--- src/rtl/vga_pixel_fetch.sv ---
// Pixel fetch stage behind the VGA sync generator: framebuffer addressing,
// built-in test patterns and timing alignment of colour with blank/HS/VS.
module vga_pixel_fetch #(
    parameter int H_VISIBLE   = 800,
    parameter int V_VISIBLE   = 480,
    parameter int ADDR_W      = 19,
    parameter int MEM_LATENCY = 2,
    parameter int COLOR_W     = 8
) (
    input  logic                   vga_clk,
    input  logic                   reset,
    input  logic [10:0]            pixel_h,
    input  logic [10:0]            pixel_v,
    input  logic                   blank_n_in,
    input  logic                   hs_in,
    input  logic                   vs_in,
    input  logic [1:0]             pattern_sel,
    output logic [ADDR_W-1:0]      mem_addr,
    output logic                   mem_rd,
    input  logic [3*COLOR_W-1:0]   mem_data,
    output logic [COLOR_W-1:0]     vga_r,
    output logic [COLOR_W-1:0]     vga_g,
    output logic [COLOR_W-1:0]     vga_b,
    output logic                   vga_blank_n,
    output logic                   vga_hs,
    output logic                   vga_vs,
    output logic                   frame_start
);

    localparam int L     = MEM_LATENCY + 1;
    localparam int RGB_W = 3 * COLOR_W;
    localparam int BAR_W = H_VISIBLE / 8;
    localparam int CNT_W = $clog2(H_VISIBLE + 1);

    localparam logic [10:0]       H_VIS    = 11'(H_VISIBLE);
    localparam logic [10:0]       V_VIS    = 11'(V_VISIBLE);
    localparam logic [ADDR_W-1:0] H_STRIDE = ADDR_W'(H_VISIBLE);
    localparam logic [CNT_W-1:0]  BAR_LAST = CNT_W'(BAR_W - 1);

    typedef enum logic [1:0] {
        MODE_FB    = 2'd0,
        MODE_BARS  = 2'd1,
        MODE_CHECK = 2'd2,
        MODE_WHITE = 2'd3
    } mode_t;

    mode_t              active_sel;
    logic [10:0]        v_prev;
    logic [ADDR_W-1:0]  line_base;
    logic [2:0]         bar_idx;
    logic [CNT_W-1:0]   bar_cnt;

    logic               in_range;
    logic               vs_rise;
    logic [ADDR_W-1:0]  base_next;
    logic [ADDR_W-1:0]  addr_next;
    logic [2:0]         idx_cur;
    logic [CNT_W-1:0]   cnt_cur;
    logic [2:0]         idx_next;
    logic [CNT_W-1:0]   cnt_next;
    logic [RGB_W-1:0]   pat_word;
    logic [RGB_W-1:0]   rgb;

    // Index 0 is the newest entry; index L-1 lines up with mem_data.
    logic [L-1:0]       hs_sr;
    logic [L-1:0]       vs_sr;
    logic [L-1:0]       blank_sr;
    logic [L-1:0]       range_sr;
    logic [L-1:0]       rd_sr;
    mode_t              mode_sr [L];
    logic [RGB_W-1:0]   pat_sr  [L];

    assign vs_rise  = vs_in & ~vs_sr[0];
    assign in_range = blank_n_in && (pixel_h < H_VIS) && (pixel_v < V_VIS);

    // Running line base: add one stride per new line, no multiplier.
    always_comb begin
        base_next = line_base;
        if (pixel_v == 11'd0) begin
            base_next = '0;
        end else if (pixel_v != v_prev) begin
            base_next = line_base + H_STRIDE;
        end
        addr_next = base_next + ADDR_W'(pixel_h);
    end

    // Colour-bar tracking: restart at column 0, last bar takes the remainder.
    always_comb begin
        idx_cur  = (pixel_h == 11'd0) ? 3'd0 : bar_idx;
        cnt_cur  = (pixel_h == 11'd0) ? '0 : bar_cnt;
        idx_next = idx_cur;
        cnt_next = cnt_cur;
        if (idx_cur != 3'd7) begin
            if (cnt_cur == BAR_LAST) begin
                idx_next = idx_cur + 3'd1;
                cnt_next = '0;
            end else begin
                cnt_next = cnt_cur + CNT_W'(1);
            end
        end
    end

    // Test-pattern colour for the incoming coordinate.
    always_comb begin
        pat_word = '0;
        unique case (active_sel)
            MODE_BARS: pat_word = {{COLOR_W{~idx_cur[2]}},
                                   {COLOR_W{~idx_cur[1]}},
                                   {COLOR_W{~idx_cur[0]}}};
            MODE_CHECK: pat_word = {RGB_W{pixel_h[4] ^ pixel_v[4]}};
            MODE_WHITE: pat_word = {RGB_W{1'b1}};
            default:    pat_word = '0;
        endcase
    end

    // Stage 0 state: address, line tracking, bar counters, frame mode.
    always_ff @(posedge vga_clk or posedge reset) begin
        if (reset) begin
            v_prev     <= '0;
            line_base  <= '0;
            mem_addr   <= '0;
            bar_idx    <= '0;
            bar_cnt    <= '0;
            active_sel <= MODE_FB;
        end else begin
            v_prev    <= pixel_v;
            line_base <= base_next;
            bar_idx   <= idx_next;
            bar_cnt   <= cnt_next;
            if (in_range) begin
                mem_addr <= addr_next;
            end
            if (vs_rise) begin
                active_sel <= mode_t'(pattern_sel);
            end
        end
    end

    // Delay lines carrying timing, mode and pattern alongside the RAM read.
    always_ff @(posedge vga_clk or posedge reset) begin
        if (reset) begin
            hs_sr       <= '0;
            vs_sr       <= '0;
            blank_sr    <= '0;
            range_sr    <= '0;
            rd_sr       <= '0;
            frame_start <= 1'b0;
            for (int i = 0; i < L; i++) begin
                mode_sr[i] <= MODE_FB;
                pat_sr[i]  <= '0;
            end
        end else begin
            hs_sr       <= {hs_sr[L-2:0], hs_in};
            vs_sr       <= {vs_sr[L-2:0], vs_in};
            blank_sr    <= {blank_sr[L-2:0], blank_n_in};
            range_sr    <= {range_sr[L-2:0], in_range};
            rd_sr       <= {rd_sr[L-2:0], in_range && (active_sel == MODE_FB)};
            frame_start <= vs_sr[L-2] & ~vs_sr[L-1];
            mode_sr[0]  <= active_sel;
            pat_sr[0]   <= pat_word;
            for (int i = 1; i < L; i++) begin
                mode_sr[i] <= mode_sr[i-1];
                pat_sr[i]  <= pat_sr[i-1];
            end
        end
    end

    // Final colour select; the RAM output register acts as the data register.
    always_comb begin
        rgb = '0;
        if (blank_sr[L-1] && range_sr[L-1]) begin
            if (mode_sr[L-1] == MODE_FB) begin
                if (rd_sr[L-1]) begin
                    rgb = mem_data;
                end
            end else begin
                rgb = pat_sr[L-1];
            end
        end
    end

    assign mem_rd      = rd_sr[0];
    assign vga_r       = rgb[3*COLOR_W-1:2*COLOR_W];
    assign vga_g       = rgb[2*COLOR_W-1:COLOR_W];
    assign vga_b       = rgb[COLOR_W-1:0];
    assign vga_blank_n = blank_sr[L-1];
    assign vga_hs      = hs_sr[L-1];
    assign vga_vs      = vs_sr[L-1];

endmodule

--- config.mk ---
export PLATFORM = asap7
export DESIGN_NAME = vga_pixel_fetch
export DESIGN_NICKNAME = d
export VERILOG_FILES = /design/src/rtl/vga_pixel_fetch.sv
export SDC_FILE = /design/constraint.sdc
export NUM_CORES = 1
export LEC_CHECK = 0
export BUFFER_PORTS_ARGS = -buffer_cell BUFx2_ASAP7_75t_R
export CORE_ASPECT_RATIO = 1.2
export CORE_MARGIN = 1
export CORE_UTILIZATION = 40
export CORNER = BC
export CTS_CLUSTER_SIZE = 14
export DETAILED_ROUTE_END_ITERATION = 7
export PLACE_DENSITY = 0.63
export SLEW_MARGIN = 20
export SYNTH_ARGS = -nofsm -noshare
export SYNTH_HDL_FRONTEND = slang
export SYNTH_SLANG_ARGS = --single-unit
--- constraint.sdc ---
# times in ps, capacitances in fF
create_clock -name vga_clk -period 450 [get_ports vga_clk]
set_input_delay 90 -clock vga_clk [delete_from_list [all_inputs] [get_ports vga_clk]]
set_output_delay 90 -clock vga_clk [all_outputs]
set_load 1 [all_outputs]
== Yosys cells after proc, flatten, opt, wreduce, memory -nomap -nowiden ==
Cells that the tools add are included.
Cells by class
  equality and inequality tests: 6
  multiplexer cells: 12
  $lt $le $gt $ge: 2
  reduce and logical (&&, ||, !) cells: 8
  $add $sub $neg: 4
  bitwise logic cells: 8
Operator list (number)
  $mux 24: 3
  $pmux 24 s3: 1
  $mux 19: 2
  $mux 10: 3
  $logic_not 11->1: 2
  $add 19x10->19 const B: 1
  $add 19x11->19: 1
  $lt 11x10->1 const B: 1
  $lt 11x9->1 const B: 1
  $ne 11x11->1: 1
  $add 10x1->10 const B: 1
  $eq 10x7->1 const B: 1
  $mux 3: 3
  $not 1->1: 5
  $eq 2x2->1 const B: 2
  $logic_and 1x1->1: 4
  $logic_not 2->1: 2
  $add 3x1->3 const B: 1
  $ne 3x3->1 const B: 1
  $and 1x1->1: 2
  $eq 2x1->1 const B: 1
  $xor 1x1->1: 1
Word-level totals
  output and inout port bits: 48
  bits in registers: 158
  logic and storage cells: 58
  input port bits: 53

== Logic depth before layout (Yosys ltp) ==
Gate-level depths: netlist of the first run.
  depth in word-level cells: 5
  depth in mapped cells: 16
  gate-level depth less buffers: 14

== Worst setup path after synthesis of the first run ==
Ideal clock, no wire load.
  path kind: input -> register
  start: input port pixel_v[9]
  end: register mem_addr[10]
  required time: 435.3 ps
  setup slack: 14.8 ps
  stages: 16
  data arrival time: 420.5 ps
  library setup time: 14.7 ps
  path buffers: 2
  path through: OR4x2 OR3x2 BUFx4f BUFx2 NAND2x1 FAx1 AO21x1 NAND2x1 AO21x1 AO21x1 OR4x1 AND5x1 AO211x2 NAND2x1 XNOR2x2 AO21x1
Between the ends
  cells in the longest elaborated chain, start to end: 4
  elaborated cells between the ends (all ways): 7
  classes of those cells: 1 x add/sub; 1 x order compare; 1 x eq/ne; 2 x mux; 2 x reduce/logical
RTL lines
  start, declared: line 13  | input logic [10:0] pixel_v,
  $ne 11x11->1: line 81  | end else if (pixel_v != v_prev) begin
  $mux 19: line 81
  $mux 19: line 79  | if (pixel_v == 11'd0) begin
  $add 19x11->19: line 84  | addr_next = base_next + ADDR_W'(pixel_h);
  end signal, assigned: line 131  | mem_addr <= addr_next;
  end, declared: line 18  | output logic [ADDR_W-1:0] mem_addr,
Several ways; a longest one is shown, not always the timed one.
A chain may end at the register's enable or synchronous reset.

== Worst setup path after layout of the first run ==
  start: input port pixel_v[8]
  end: register mem_addr[10]
Same word-level chain as after synthesis.

==> load_flow_metrics.sql, run 1 <==
INSERT INTO impl_metrics (metric_group, metric, value, unit) VALUES
('final_layout', 'final_area', '99.6', 'um2'),
('critical_path', 'critical_path.startpoint', 'pixel_v[8]', ''),
('synth', 'netlist-cell-type-count', '45', ''),
('global_routing', 'grt.m4_usage', '1.66', '%'),
('final_layout', 'layout-area-overhead-vs-synth', '19.6', '%'),
('final_layout', 'antenna-diode-count', '0', ''),
('global_routing', 'm3_global_route_usage', '14.2', '%'),
('final_layout', 'finish.net_count', '820', ''),
('global_routing', 'grt_first_pass_wirelength', '2.61', 'mm'),
('synth', 'leading_cell_type_by_number_of_instances_after_synthesis', 'DFFASRHQNx1', ''),
('timing', 'grt_setup_unrepaired', 'false', ''),
('clock_tree', 'numCtsBuffers', '9', ''),
('power', 'seqPwrFrac', '33.5', '%'),
('synth', 'synth.ff_latch_count', '95', ''),
('power', 'power.switching_fraction', '38.7', '%'),
('placed_design', 'post-place-ws', '22.4', 'ps'),
('drt', 'first_iter_violations', '48', ''),
('timing', 'timing.final.crit_period', '377', 'ps'),
('worst_hold_path', 'hold_end', 'pat_sr[31]$_DFF_PP0_', ''),
('critical_path', 'worstReg2RegStart', 'v_prev[9]$_DFF_PP0_', ''),
('drt', 'ant_nets', '0', ''),
('floorplan', 'core.rowCount', '58', ''),
('critical_path', 'critPathArrivalTime', '414', 'ps'),
('global_routing', 'gr-usage-all-layers', '7.38', '%'),
('flow_run', 'maxCapViolations', '0', ''),
('power', 'netSwitchingPower', '503', 'uW'),
('floorplan', 'area_of_the_core', '205', 'um2'),
('placed_design', 'place.gp.congestion', '0.550', ''),
('status', 'outcome', 'finished clean', ''),
('power', 'p_total', '1300', 'uW'),
('synth', 'ys_seq_area_share', '43.3', '%'),
('power', 'cellLeakagePower', '0.0518', 'uW'),
('floorplan', 'floorplan.initialDensity', '40.5', '%'),
('critical_path', 'critPathMaxFanout', '6', ''),
('clock_tree', 'cts_h_tree_depth', '3', ''),
('floorplan', 'die-area', '270', 'um2'),
('critical_path', 'worst_setup_path_start_kind', 'input pin', ''),
('timing', 'worst_pin_slew', '163', 'ps'),
('drt', 'routed-via-count', '5638', ''),
('critical_path', 'setup_slack_on_the_worst_flop_to_flop_path', '115', 'ps'),
('critical_path', 'category_of_the_most_critical_setup_path', 'in2reg', ''),
('clock_tree', 'cts_sinks', '95', ''),
('placed_design', 'place_hpwl', '1.26', 'mm'),
('timing', 'setup_viol_count_final', '0', ''),
('drt', 'via_per_inst', '6.36', ''),
('power', 'vdd.ir_drop.worst', '3.93', 'mV'),
('clock_tree', 'worst_skew_pair.late_latency', '51', 'ps'),
('global_routing', 'grt.overflow.total', '0', ''),
('global_routing', 'grt_use_m2', '18.0', '%'),
('synth', 'ys_dominant_reg_cell', 'DFFASRHQNx1', ''),
('placed_design', 'post-place-cells', '871', ''),
('timing', 'post-route-worst-setup-slack', '72.9', 'ps'),
('clock_tree', 'max-clock-path-buffers', '2', ''),
('drt', 'drtPass1Iterations', '4', ''),
('power', 'clock_power_share', '15.2', '%'),
('global_routing', 'global_route.peak_usage_layer', 'M2', ''),
('timing', 'final_max_slew_viol_count', '0', ''),
('final_layout', 'layout.cells.non_filler', '887', ''),
('drt', 'drcViolationCount', '0', ''),
('placed_design', 'placed_area', '97.0', 'um2'),
('critical_path', 'worstRegToRegCells', '10', ''),
('floorplan', 'floorplan.die.width', '15.2', 'um'),
('synth', 'synth_top_area_cell', 'DFFASRHQNx1', ''),
('clock_tree', 'ctsResizeCount', '0', ''),
('placed_design', 'port-buffer-count', '100', ''),
('clock_tree', 'tritoncts_clock_tree', 'built', ''),
('final_layout', 'drive_above_1_share', '37.7', '%'),
('drt', 'routedWlPerCell', '1.81', 'um'),
('global_routing', 'first_global_vias', '5284', ''),
('synth', 'syn_inst', '576', ''),
('clock_tree', 'cts.reportedPaths.clkPinSlew', '23', 'ps');
state kept, by name (all words and copies together), names as in the netlist:
name	cells
bar_idx	3
bar_cnt	10
rd_sr	3
frame_start	1
active_sel	2
v_prev	11
range_sr	3
vs_sr	3
blank_sr	3
mode_sr	6
hs_sr	3
mem_addr	19
pat_sr	9
line_base	19
worst max-delay path: stages:
cell	delay (ps)
BUFx2	16
OR4x2	41
OR3x2	33
NAND2x1	17
FAx1	30
AO21x1	23
NAND2x1	12
AO21x1	15
AO21x1	17
OR4x1	14
AND5x1	35
AO211x2	23
NAND2x1	10
XNOR2x2	22
AO21x1	13
placed cells by master, fill, tap and decap left out, types with 7 or more instances in the layout:
cell type and count:
BUFx2 100, DFFASRHQNx1 95, TIEHIx1 95, INVx1 80, AND2x2 54, AO21x1 50
NAND2x1 28, XNOR2x2 27, OA21x2 23, OR3x1 23, AND3x1 18, NOR2x1 17
OR4x1 16, XOR2x2 15, OR2x2 13, AND4x1 11, OAI21x1 9, BUFx4 9
NOR3x1 8, AOI21x1 7
through the flow:
stage                     hold WS (ps)  util, %
after floorplan                   30.8        -
after global placement            30.9     47.2
after detailed placement          31.1     47.2
after CTS                         30.3     48.5
after global routing              30.5     48.5
final                             30.8     48.5
power by group through the flow:
stage	combinational (uW)	clock, uW	sequential (uW)
global placement	661	0	444
CTS	669	201	437
detailed placement	667	0	445
floorplan	582	0	438
finish	667	197	436
global route	696	210	442
worst max path at each step:
stage	end	slack [ps]	depth (start not counted)
finish	mem_addr[10]$_DFFE_PP0P_	73	15
global route	mem_addr[10]$_DFFE_PP0P_	64	15
CTS	mem_addr[10]$_DFFE_PP0P_	76	15
detailed placement	mem_addr[10]$_DFFE_PP0P_	22	15
global placement	mem_addr[10]$_DFFE_PP0P_	29	15
floorplan	mem_addr[10]$_DFFE_PP0P_	15	16
layout make-up:
class                      count  area [um2]  area share (%)
timing repair buffer         105        7.79            7.82
tie                           95        4.16            4.17
multi-input combinational    376        41.9            42.1
sequential                    95        36.0            36.2
inverter                      84        3.76            3.78
tap                          116        3.38            3.40
clock buffer                   9       0.919           0.923
clock inverter                 7        1.66            1.67
cell families (layout without fill, tap and decap cells):
kind of cell,count (synthesis),after routing,share of synthesized area (%)
buffers and inverters,104,205,6.34
XOR/XNOR,47,47,9.15
AO/OA/AOI/OAI,119,119,16.8
other,1,95,0.0526
adder cells (fa/ha/maj),5,5,0.876
flip-flops,95,95,43.3
AND/OR/NAND/NOR,205,205,23.5
routing by layer:
| layer | routed length, um | up-vias |
|---|---|---|
| M1 | - | 2199 |
| M2 | 656 | 3119 |
| M3 | 760 | 279 |
| M4 | 139 | 41 |
| M5 | 52 | 0 |
| M6 | 0 | 0 |
| M7 | 0 | - |
(Power assumes the default switching activity.)
==> run 2: changes to the inputs <==
--- a/config.mk
+++ b/config.mk
@@ -5,6 +5,7 @@
 export SDC_FILE = /design/constraint.sdc
 export NUM_CORES = 1
 export LEC_CHECK = 0
+export ABC_AREA = 1
 export BUFFER_PORTS_ARGS = -buffer_cell BUFx2_ASAP7_75t_R
 export CORE_ASPECT_RATIO = 1.2
 export CORE_MARGIN = 1
==> constraint.sdc (replaced) <==
# times in ps, capacitances in fF
create_clock -name vga_clk -period 380 [get_ports vga_clk]
set_input_delay 76 -clock vga_clk [delete_from_list [all_inputs] [get_ports vga_clk]]
set_output_delay 76 -clock vga_clk [all_outputs]
set_load 1 [all_outputs]
==> load_flow_metrics.sql, run 2 <==
INSERT INTO impl_metrics (metric_group, metric, value, unit) VALUES
('drt', 'drtPass1Iterations', '3', ''),
('timing', 'final_max_slew_viol_count', '0', ''),
('critical_path', 'crit_path_max_incr_delay', '35', 'ps'),
('synth', 'synth_common_cells', 'INVx1 (123), DFFASRHQNx1 (95), NAND2x1 (82), NOR2x1 (60), AOI21x1 (53)', ''),
('critical_path', 'slowest_stage', 'NAND2x2', ''),
('global_routing', 'first_global_vias', '5163', ''),
('synth', 'yosysWarnings', '1', ''),
('synth', 'synth_async_sr_flop_share', '100', '%'),
('power', 'clock_power_share', '15.4', '%'),
('final_layout', 'drive_above_1_share', '25.8', '%'),
('timing', 'hold-worst-slack', '19.5', 'ps'),
('final_layout', 'antenna-diode-count', '0', ''),
('placed_design', 'post-place-ws', '19.0', 'ps'),
('floorplan', 'die-area', '278', 'um2'),
('clock_tree', 'worst_skew_pair.late_latency', '51', 'ps'),
('floorplan', 'area_of_the_core', '212', 'um2'),
('power', 'cellLeakagePower', '0.0516', 'uW'),
('synth', 'ys_dominant_reg_cell', 'DFFASRHQNx1', ''),
('global_routing', 'grt.m4_usage', '1.95', '%'),
('clock_tree', 'setup_fix_buffers_added_after_clock_tree_synthesis', '0', ''),
('critical_path', 'worstPathBufferInverterCount', '2', ''),
('critical_path', 'critPathArrivalTime', '345', 'ps'),
('floorplan', 'core.rowCount', '59', ''),
('synth', 'postSynthAreaPerCell', '0.136', 'um2'),
('floorplan', 'floorplan.die.width', '15.4', 'um'),
('timing', 'max_clock_freq', '3250', 'MHz'),
('clock_tree', 'tritoncts_clock_tree', 'built', ''),
('global_routing', 'grt_first_pass_wirelength', '2.42', 'mm'),
('global_routing', 'gr-usage-all-layers', '6.67', '%'),
('drt', 'routed-via-count', '5427', ''),
('clock_tree', 'cts_hold_buffers', '0', ''),
('timing', 'layout_worst_path_cycle_share', '81.0', '%'),
('status', 'outcome', 'finished clean', ''),
('global_routing', 'global_route.peak_usage_layer', 'M2', ''),
('critical_path', 'cp_data_required_time', '417', 'ps'),
('timing', 'report.final.hold_viol_count', '0', ''),
('synth', 'synthXorXnorAreaFrac', '8.89', '%'),
('final_layout', 'mostFrequentLayoutCells', 'INVx1 (122), BUFx2 (100), DFFASRHQNx1 (95), TIEHIx1 (95), NAND2x1 (82)', ''),
('power', 'power.switching_fraction', '43.0', '%'),
('floorplan', 'pin_count', '101', ''),
('clock_tree', 'max-clock-path-buffers', '2', ''),
('final_layout', 'multi_input_comb_area', '43.3', 'um2'),
('timing', 'timing.final.crit_period', '308', 'ps'),
('synth', 'post_synth_and_or_nand_nor_area_fraction', '26.0', '%'),
('critical_path', 'crit_family', 'simple AND/OR/NAND/NOR gates', ''),
('critical_path', 'worst_setup_path_start_kind', 'input pin', ''),
('drt', 'drt-total-wl', '1.46', 'mm'),
('synth', 'synthesis.area', '86.1', 'um2'),
('final_layout', 'reg.largest.list', 'line_base x19, mem_addr x19, v_prev x11', ''),
('power', 'power.combinational.fraction', '52.0', '%'),
('drt', 'routedWlPerCell', '1.52', 'um'),
('timing', 'fin_skew', '3.88', 'ps'),
('global_routing', 'grt.overflow.total', '0', ''),
('final_layout', 'register_area', '36.0', 'um2'),
('clock_tree', 'numCtsBuffers', '9', ''),
('power', 'vdd.ir_drop.worst', '3.74', 'mV'),
('power', 'seqPwrFrac', '32.5', '%'),
('power', 'netSwitchingPower', '658', 'uW'),
('drt', 'via_per_inst', '5.68', ''),
('synth', 'syn_inst', '633', ''),
('synth', 'ys_seq_area_share', '41.8', '%'),
('synth', 'synth.ff_latch_count', '95', ''),
('power', 'power_density', '14800', 'nW/um2'),
('placed_design', 'port-buffer-count', '100', ''),
('synth', 'dominant_combinational_cell_family_by_area_after_synthesis', 'simple AND/OR/NAND/NOR gates', ''),
('timing', 'grt_setup_unrepaired', 'false', ''),
('drt', 'ant_nets', '0', ''),
('critical_path', 'critPathMaxFanout', '15', ''),
('placed_design', 'place.gp.congestion', '0.529', ''),
('synth', 'yosys.area_share.adder', '0.237', '%'),
('synth', 'leading_cell_type_by_number_of_instances_after_synthesis', 'INVx1', ''),
('critical_path', 'cp_cell_sequence', 'BUFx2, NOR2x1, NAND2x1, NOR2x1, NAND2x2, AND3x1, INVx1, FAx1, NAND2x1, NAND2x1, NAND3x1, AOI21x1, NAND2x1, AOI21x1, OAI21x1, XOR2x2, AOI21x1', ''),
('final_layout', 'fillerInstances', '1156', ''),
('final_layout', 'layout-area-overhead-vs-synth', '20.1', '%'),
('timing', 'timing.max_slew.rel_slack', '53.8', '%'),
('critical_path', 'end_kind', 'flop', ''),
('clock_tree', 'cts.root.buffer_cell', 'BUFx4', ''),
('flow_run', 'maxCapViolations', '0', ''),
('timing', 'post-route-worst-setup-slack', '72.0', 'ps'),
('power', 'power.internal', '871', 'uW'),
('floorplan', 'die-height', '18.1', 'um'),
('timing', 'setup_viol_count_final', '0', ''),
('critical_path', 'category_of_the_most_critical_setup_path', 'in2reg', ''),
('drt', 'drcViolationCount', '0', ''),
('synth', 'synth_compound_gate_area_share', '15.1', '%'),
('global_routing', 'grt_max_degree', '42', ''),
('timing', 'worst_pin_slew', '148', 'ps'),
('clock_tree', 'cts_h_tree_depth', '3', ''),
('final_layout', 'finish.net_count', '886', ''),
('synth', 'synth_top_area_cell', 'DFFASRHQNx1', ''),
('placed_design', 'place_hpwl', '1.16', 'mm'),
('clock_tree', 'cts.reportedPaths.clkPinSlew', '26', 'ps'),
('floorplan', 'floorplan.initialDensity', '40.5', '%'),
('synth', 'netlist-cell-type-count', '36', ''),
('timing', 'final.setup.tns', '0', 'ps'),
('critical_path', 'library_cell_appearing_most_often_on_the_critical_path', 'NAND2x1', ''),
('worst_hold_path', 'worst_hold_path_type', 'in2reg', ''),
('final_layout', 'mostFrequentLayoutCell', 'INVx1', ''),
('clock_tree', 'ctsResizeCount', '0', ''),
('clock_tree', 'cts_sinks', '95', ''),
('synth', 'synth_top_area_share', '41.8', '%'),
('synth', 'synth.area.top_cells', 'DFFASRHQNx1 (42%), NAND2x1 (8.3%), AOI21x1 (7.2%)', ''),
('drt', 'first_iter_violations', '84', ''),
('global_routing', 'grt_use_m2', '15.3', '%'),
('global_routing', 'm3_global_route_usage', '13.4', '%');
[run 2: metrics by stage]
stage / util [%] / instances / power, uW / area [um2]
after floorplan: - / 727 / 1190 / 90.2
after global placement: 47.4 / 939 / 1310 / 101
after detailed placement: 47.4 / 939 / 1310 / 101
after CTS: 48.7 / 955 / 1540 / 103
after global routing: 48.7 / 955 / 1590 / 103
final: 48.7 / 955 / 1530 / 103
[run 2: worst paths after layout]
kind,startpoint,to,slack [ps],cells past startpoint
worst max-delay path,pixel_v[10],mem_addr[18]$_DFFE_PP0P_,72,17
worst min-delay path,hs_in,hs_sr[0]$_DFF_PP0_,20,1
worst max register to register,v_prev[4]$_DFF_PP0_,mem_addr[12]$_DFFE_PP0P_,72,12
worst min register to register,mode_sr[4]$_DFF_PP0_,mode_sr[2]$_DFF_PP0_,29,1
max in group asynchronous,reset,mem_addr[4]$_DFFE_PP0P_,245,3
min in group asynchronous,reset,hs_sr[2]$_DFF_PP0_,45,2
[run 2: power groups by stage]
stage               clock [uW]  sequential [uW]  combinational, uW
floorplan                    0              504                683
global placement             0              508                799
detailed placement           0              508                801
CTS                        241              498                803
global route               250              503                839
finish                     236              498                796
[run 2: worst register-to-register path: stages, from the launching register on]
cell	delay, ps
DFFASRHQNx1	44
XOR2x2	28
AND3x1	34
BUFx3	27
NAND3x1	10
AOI21x1	19
XOR2x2	34
NOR2x1	19
NAND2x2	17
OAI21x1	16
NAND2x1	16
XNOR2x1	17
AO21x2	16
[run 2: cell type report]
| cell class | instances | share of cell area (%) |
|---|---|---|
| inverter | 128 | 5.60 |
| sequential | 95 | 34.8 |
| clock inverter | 7 | 1.82 |
| tie | 95 | 4.02 |
| tap | 118 | 3.33 |
| multi-input combinational | 396 | 41.8 |
| timing repair buffer | 107 | 7.70 |
| clock buffer | 9 | 0.888 |
[run 2: cells by family after synthesis]
kind of cell | Yosys count
AOI/OAI and AO/OA | 121
other | 1
DFF | 95
buffers and inverters | 141
and+or+nand+nor | 227
xor gates and xnor gates | 47
adders and majority gates | 1
[run 2: per-layer routing]
metal | part of all wire (%) | vias up | wire, um
M7 | 0 | - | 0
M6 | 0 | 0 | 0
M5 | 3.3 | 0 | 48
M4 | 6.3 | 48 | 91
M3 | 49 | 168 | 709
M2 | 42 | 2976 | 606
M1 | - | 2235 | -
==> run 3: changes to the inputs <==
--- a/config.mk
+++ b/config.mk
@@ -5,7 +5,7 @@
 export SDC_FILE = /design/constraint.sdc
 export NUM_CORES = 1
 export LEC_CHECK = 0
-export ABC_AREA = 1
+export ABC_AREA = 0
 export BUFFER_PORTS_ARGS = -buffer_cell BUFx2_ASAP7_75t_R
 export CORE_ASPECT_RATIO = 1.2
 export CORE_MARGIN = 1
@@ -13,7 +13,7 @@
 export CORNER = BC
 export CTS_CLUSTER_SIZE = 14
 export DETAILED_ROUTE_END_ITERATION = 7
-export PLACE_DENSITY = 0.63
+export PLACE_DENSITY = 0.65
 export SLEW_MARGIN = 20
 export SYNTH_ARGS = -nofsm -noshare
 export SYNTH_HDL_FRONTEND = slang
==> constraint.sdc (replaced) <==
# times in ps, capacitances in fF
create_clock -name vga_clk -period 280 [get_ports vga_clk]
set_input_delay 56 -clock vga_clk [delete_from_list [all_inputs] [get_ports vga_clk]]
set_output_delay 56 -clock vga_clk [all_outputs]
set_load 1 [all_outputs]
==> load_flow_metrics.sql, run 3 (same netlist as run 1, synthesis figures left out) <==
INSERT INTO impl_metrics (metric_group, metric, value, unit) VALUES
('global_routing', 'grt_max_degree', '48', ''),
('status', 'outcome', 'finished with violations', ''),
('critical_path', 'critPathArrivalTime', '350', 'ps'),
('drt', 'via_per_inst', '6.22', ''),
('critical_path', 'worstPathBufferInverterCount', '1', ''),
('power', 'p_total', '2350', 'uW'),
('critical_path', 'worst_setup_path_start_kind', 'flop', ''),
('critical_path', 'cp_cell_sequence', 'XNOR2x2, OR4x2, OR4x1, NAND3x2, INVx4, XNOR2x1, AO211x2, OR3x2, AO21x2, NOR3x1, OA31x2', ''),
('final_layout', 'mostFrequentLayoutCells', 'BUFx3 (98), BUFx2 (97), DFFASRHQNx1 (95), TIEHIx1 (95), INVx1 (80)', ''),
('timing', 'timing.max_slew.rel_slack', '68.8', '%'),
('flow_run', 'maxCapViolations', '0', ''),
('timing', 'max_clock_freq', '3210', 'MHz'),
('drt', 'routed-via-count', '6149', ''),
('drt', 'drt-total-wl', '1.72', 'mm'),
('status', 'failed_checks', 'negative setup slack', ''),
('power', 'vdd.ir_drop.worst', '7.20', 'mV'),
('worst_hold_path', 'worst_hold_path_type', 'in2reg', ''),
('drt', 'first_iter_violations', '102', ''),
('final_layout', 'layout-area-overhead-vs-synth', '31.8', '%'),
('critical_path', 'critPathMaxFanout', '7', ''),
('clock_tree', 'tritoncts_clock_tree', 'built', ''),
('timing', 'final_max_slew_viol_count', '0', ''),
('clock_tree', 'cts.reportedPaths.clkPinSlew', '23', 'ps'),
('final_layout', 'drive_above_1_share', '46.2', '%'),
('drt', 'drtPass1Iterations', '4', ''),
('floorplan', 'area_of_the_core', '205', 'um2'),
('drt', 'm4_length', '160', 'um'),
('clock_tree', 'max-clock-path-buffers', '2', ''),
('critical_path', 'end_kind', 'flop', ''),
('critical_path', 'crit_family', 'simple AND/OR/NAND/NOR gates', ''),
('drt', 'ant_nets', '0', ''),
('final_layout', 'reg.largest.list', 'line_base x19, mem_addr x19, v_prev x11', ''),
('critical_path', 'category_of_the_most_critical_setup_path', 'reg2reg', ''),
('floorplan', 'die-height', '17.8', 'um'),
('timing', 'fin_skew', '4.47', 'ps'),
('global_routing', 'gr-usage-all-layers', '7.72', '%'),
('clock_tree', 'cts_sinks', '95', ''),
('global_routing', 'grt_first_pass_wirelength', '2.74', 'mm'),
('timing', 'report.final.hold_viol_count', '0', ''),
('timing', 'worst_pin_slew', '99.9', 'ps'),
('timing', 'grt_setup_unrepaired', 'true', ''),
('placed_design', 'port-buffer-count', '100', ''),
('placed_design', 'post-place-ws', '-80.9', 'ps'),
('timing', 'layout_worst_path_cycle_share', '111', '%'),
('timing', 'post-route-worst-setup-slack', '-31.6', 'ps'),
('floorplan', 'core.rowCount', '58', ''),
('floorplan', 'floorplan.initialDensity', '40.5', '%'),
('placed_design', 'place_hpwl', '1.37', 'mm'),
('floorplan', 'die-area', '270', 'um2'),
('critical_path', 'crit_path_max_incr_delay', '49', 'ps'),
('drt', 'wirelength_m2', '652', 'um'),
('drt', 'detail_route_m3_wl', '872', 'um'),
('critical_path', 'cp_data_required_time', '318', 'ps'),
('critical_path', 'slowest_stage', 'DFFASRHQNx1', ''),
('placed_design', 'post-place-cells', '962', ''),
('timing', 'setup_viol_count_final', '12', ''),
('floorplan', 'pin_count', '101', ''),
('final_layout', 'antenna-diode-count', '0', ''),
('power', 'power_density', '21400', 'nW/um2'),
('timing', 'timing.final.crit_period', '312', 'ps'),
('placed_design', 'place.gp.congestion', '0.578', ''),
('clock_tree', 'worst_skew_pair.late_latency', '52', 'ps'),
('global_routing', 'first_global_vias', '5695', ''),
('drt', 'routedWlPerCell', '1.74', 'um'),
('drt', 'drcViolationCount', '0', ''),
('final_layout', 'finish.net_count', '922', ''),
('final_layout', 'layout.cells.non_filler', '989', ''),
('clock_tree', 'cts_h_tree_depth', '3', ''),
('final_layout', 'mostFrequentLayoutCell', 'BUFx3', ''),
('floorplan', 'floorplan.die.width', '15.2', 'um'),
('power', 'cellLeakagePower', '0.0626', 'uW'),
('global_routing', 'grt.overflow.total', '0', ''),
('clock_tree', 'cts.root.buffer_cell', 'BUFx4', ''),
('clock_tree', 'numCtsBuffers', '9', '');
-- run 3: cell types whose count changed in the layout (fill, tap and decap cells not counted), sizes merged, moves of 24 or more --
cell / delta
OR3: +24
NAND2: -63
AND2: +34
NOR2: -50
AOI21: -46
BUF: +99
INV: -43
-- run 3: timing repair --
item / 4_1_cts / 5_1_grt
hold endpoints to repair: 1 / 1
resized for setup: 15 / 4
pin swaps: 34 / 14
hold buffers: 1 / 1
cloned: 1 / 0
endpoints found under the setup margin: 13 / 12
setup buffers: 4 / 4
-- run 3: cell type report --
cell class / instances / area, um2
clock buffers: 9 / 0.919
clock inverters: 7 / 1.60
fillers: 1050 / 95.8
inverters: 84 / 3.78
multi-input cells: 377 / 42.6
flip-flops and latches: 95 / 36.0
well taps: 116 / 3.38
tie cells: 95 / 4.16
repair buffers: 206 / 17.2
-- run 3: worst paths after layout --
check                      slack, ps                  endpoint  depth (start not counted)            startpoint
max                              -32  mem_addr[16]$_DFFE_PP0P_                         11   v_prev[9]$_DFF_PP0_
min                                4     blank_sr[0]$_DFF_PP0_                          1            blank_n_in
max reg2reg                      -32  mem_addr[16]$_DFFE_PP0P_                         11   v_prev[9]$_DFF_PP0_
min reg2reg                       28      mode_sr[0]$_DFF_PP0_                          1  mode_sr[2]$_DFF_PP0_
max in group asynchronous        196    line_base[9]$_DFF_PP0_                          3                 reset
min in group asynchronous         16        hs_sr[2]$_DFF_PP0_                          2                 reset
-- run 3: through the flow --
| stage | hold slack (ps) | util (%) | TNS (ps) | area (um2) |
|---|---|---|---|---|
| detailed placement | 31.1 | 51.5 | -1125 | 106 |
| finish | 3.81 | 53.4 | -292 | 110 |
| global route | 0.761 | 53.4 | -362 | 110 |
| CTS | 0.235 | 53.1 | -269 | 109 |
| global placement | 30.9 | 51.5 | -1065 | 106 |
| floorplan | 30.8 | - | -676 | 88.2 |
-- run 3: per-layer routing --
layer | global-route usage (%) | share of wire, %
M2 | 17.4 | 38
M7 | 0 | 0
M3 | 16.1 | 51
M6 | 0 | 0
M4 | 2.10 | 9.3
M5 | 2.12 | 2.2
-- run 3: power by group --
| group | switching [uW] | internal, uW | total, uW |
|---|---|---|---|
| Sequential | 97.1 | 598 | 695 |
| Combinational | 556 | 781 | 1340 |
| Clock | 211 | 104 | 315 |
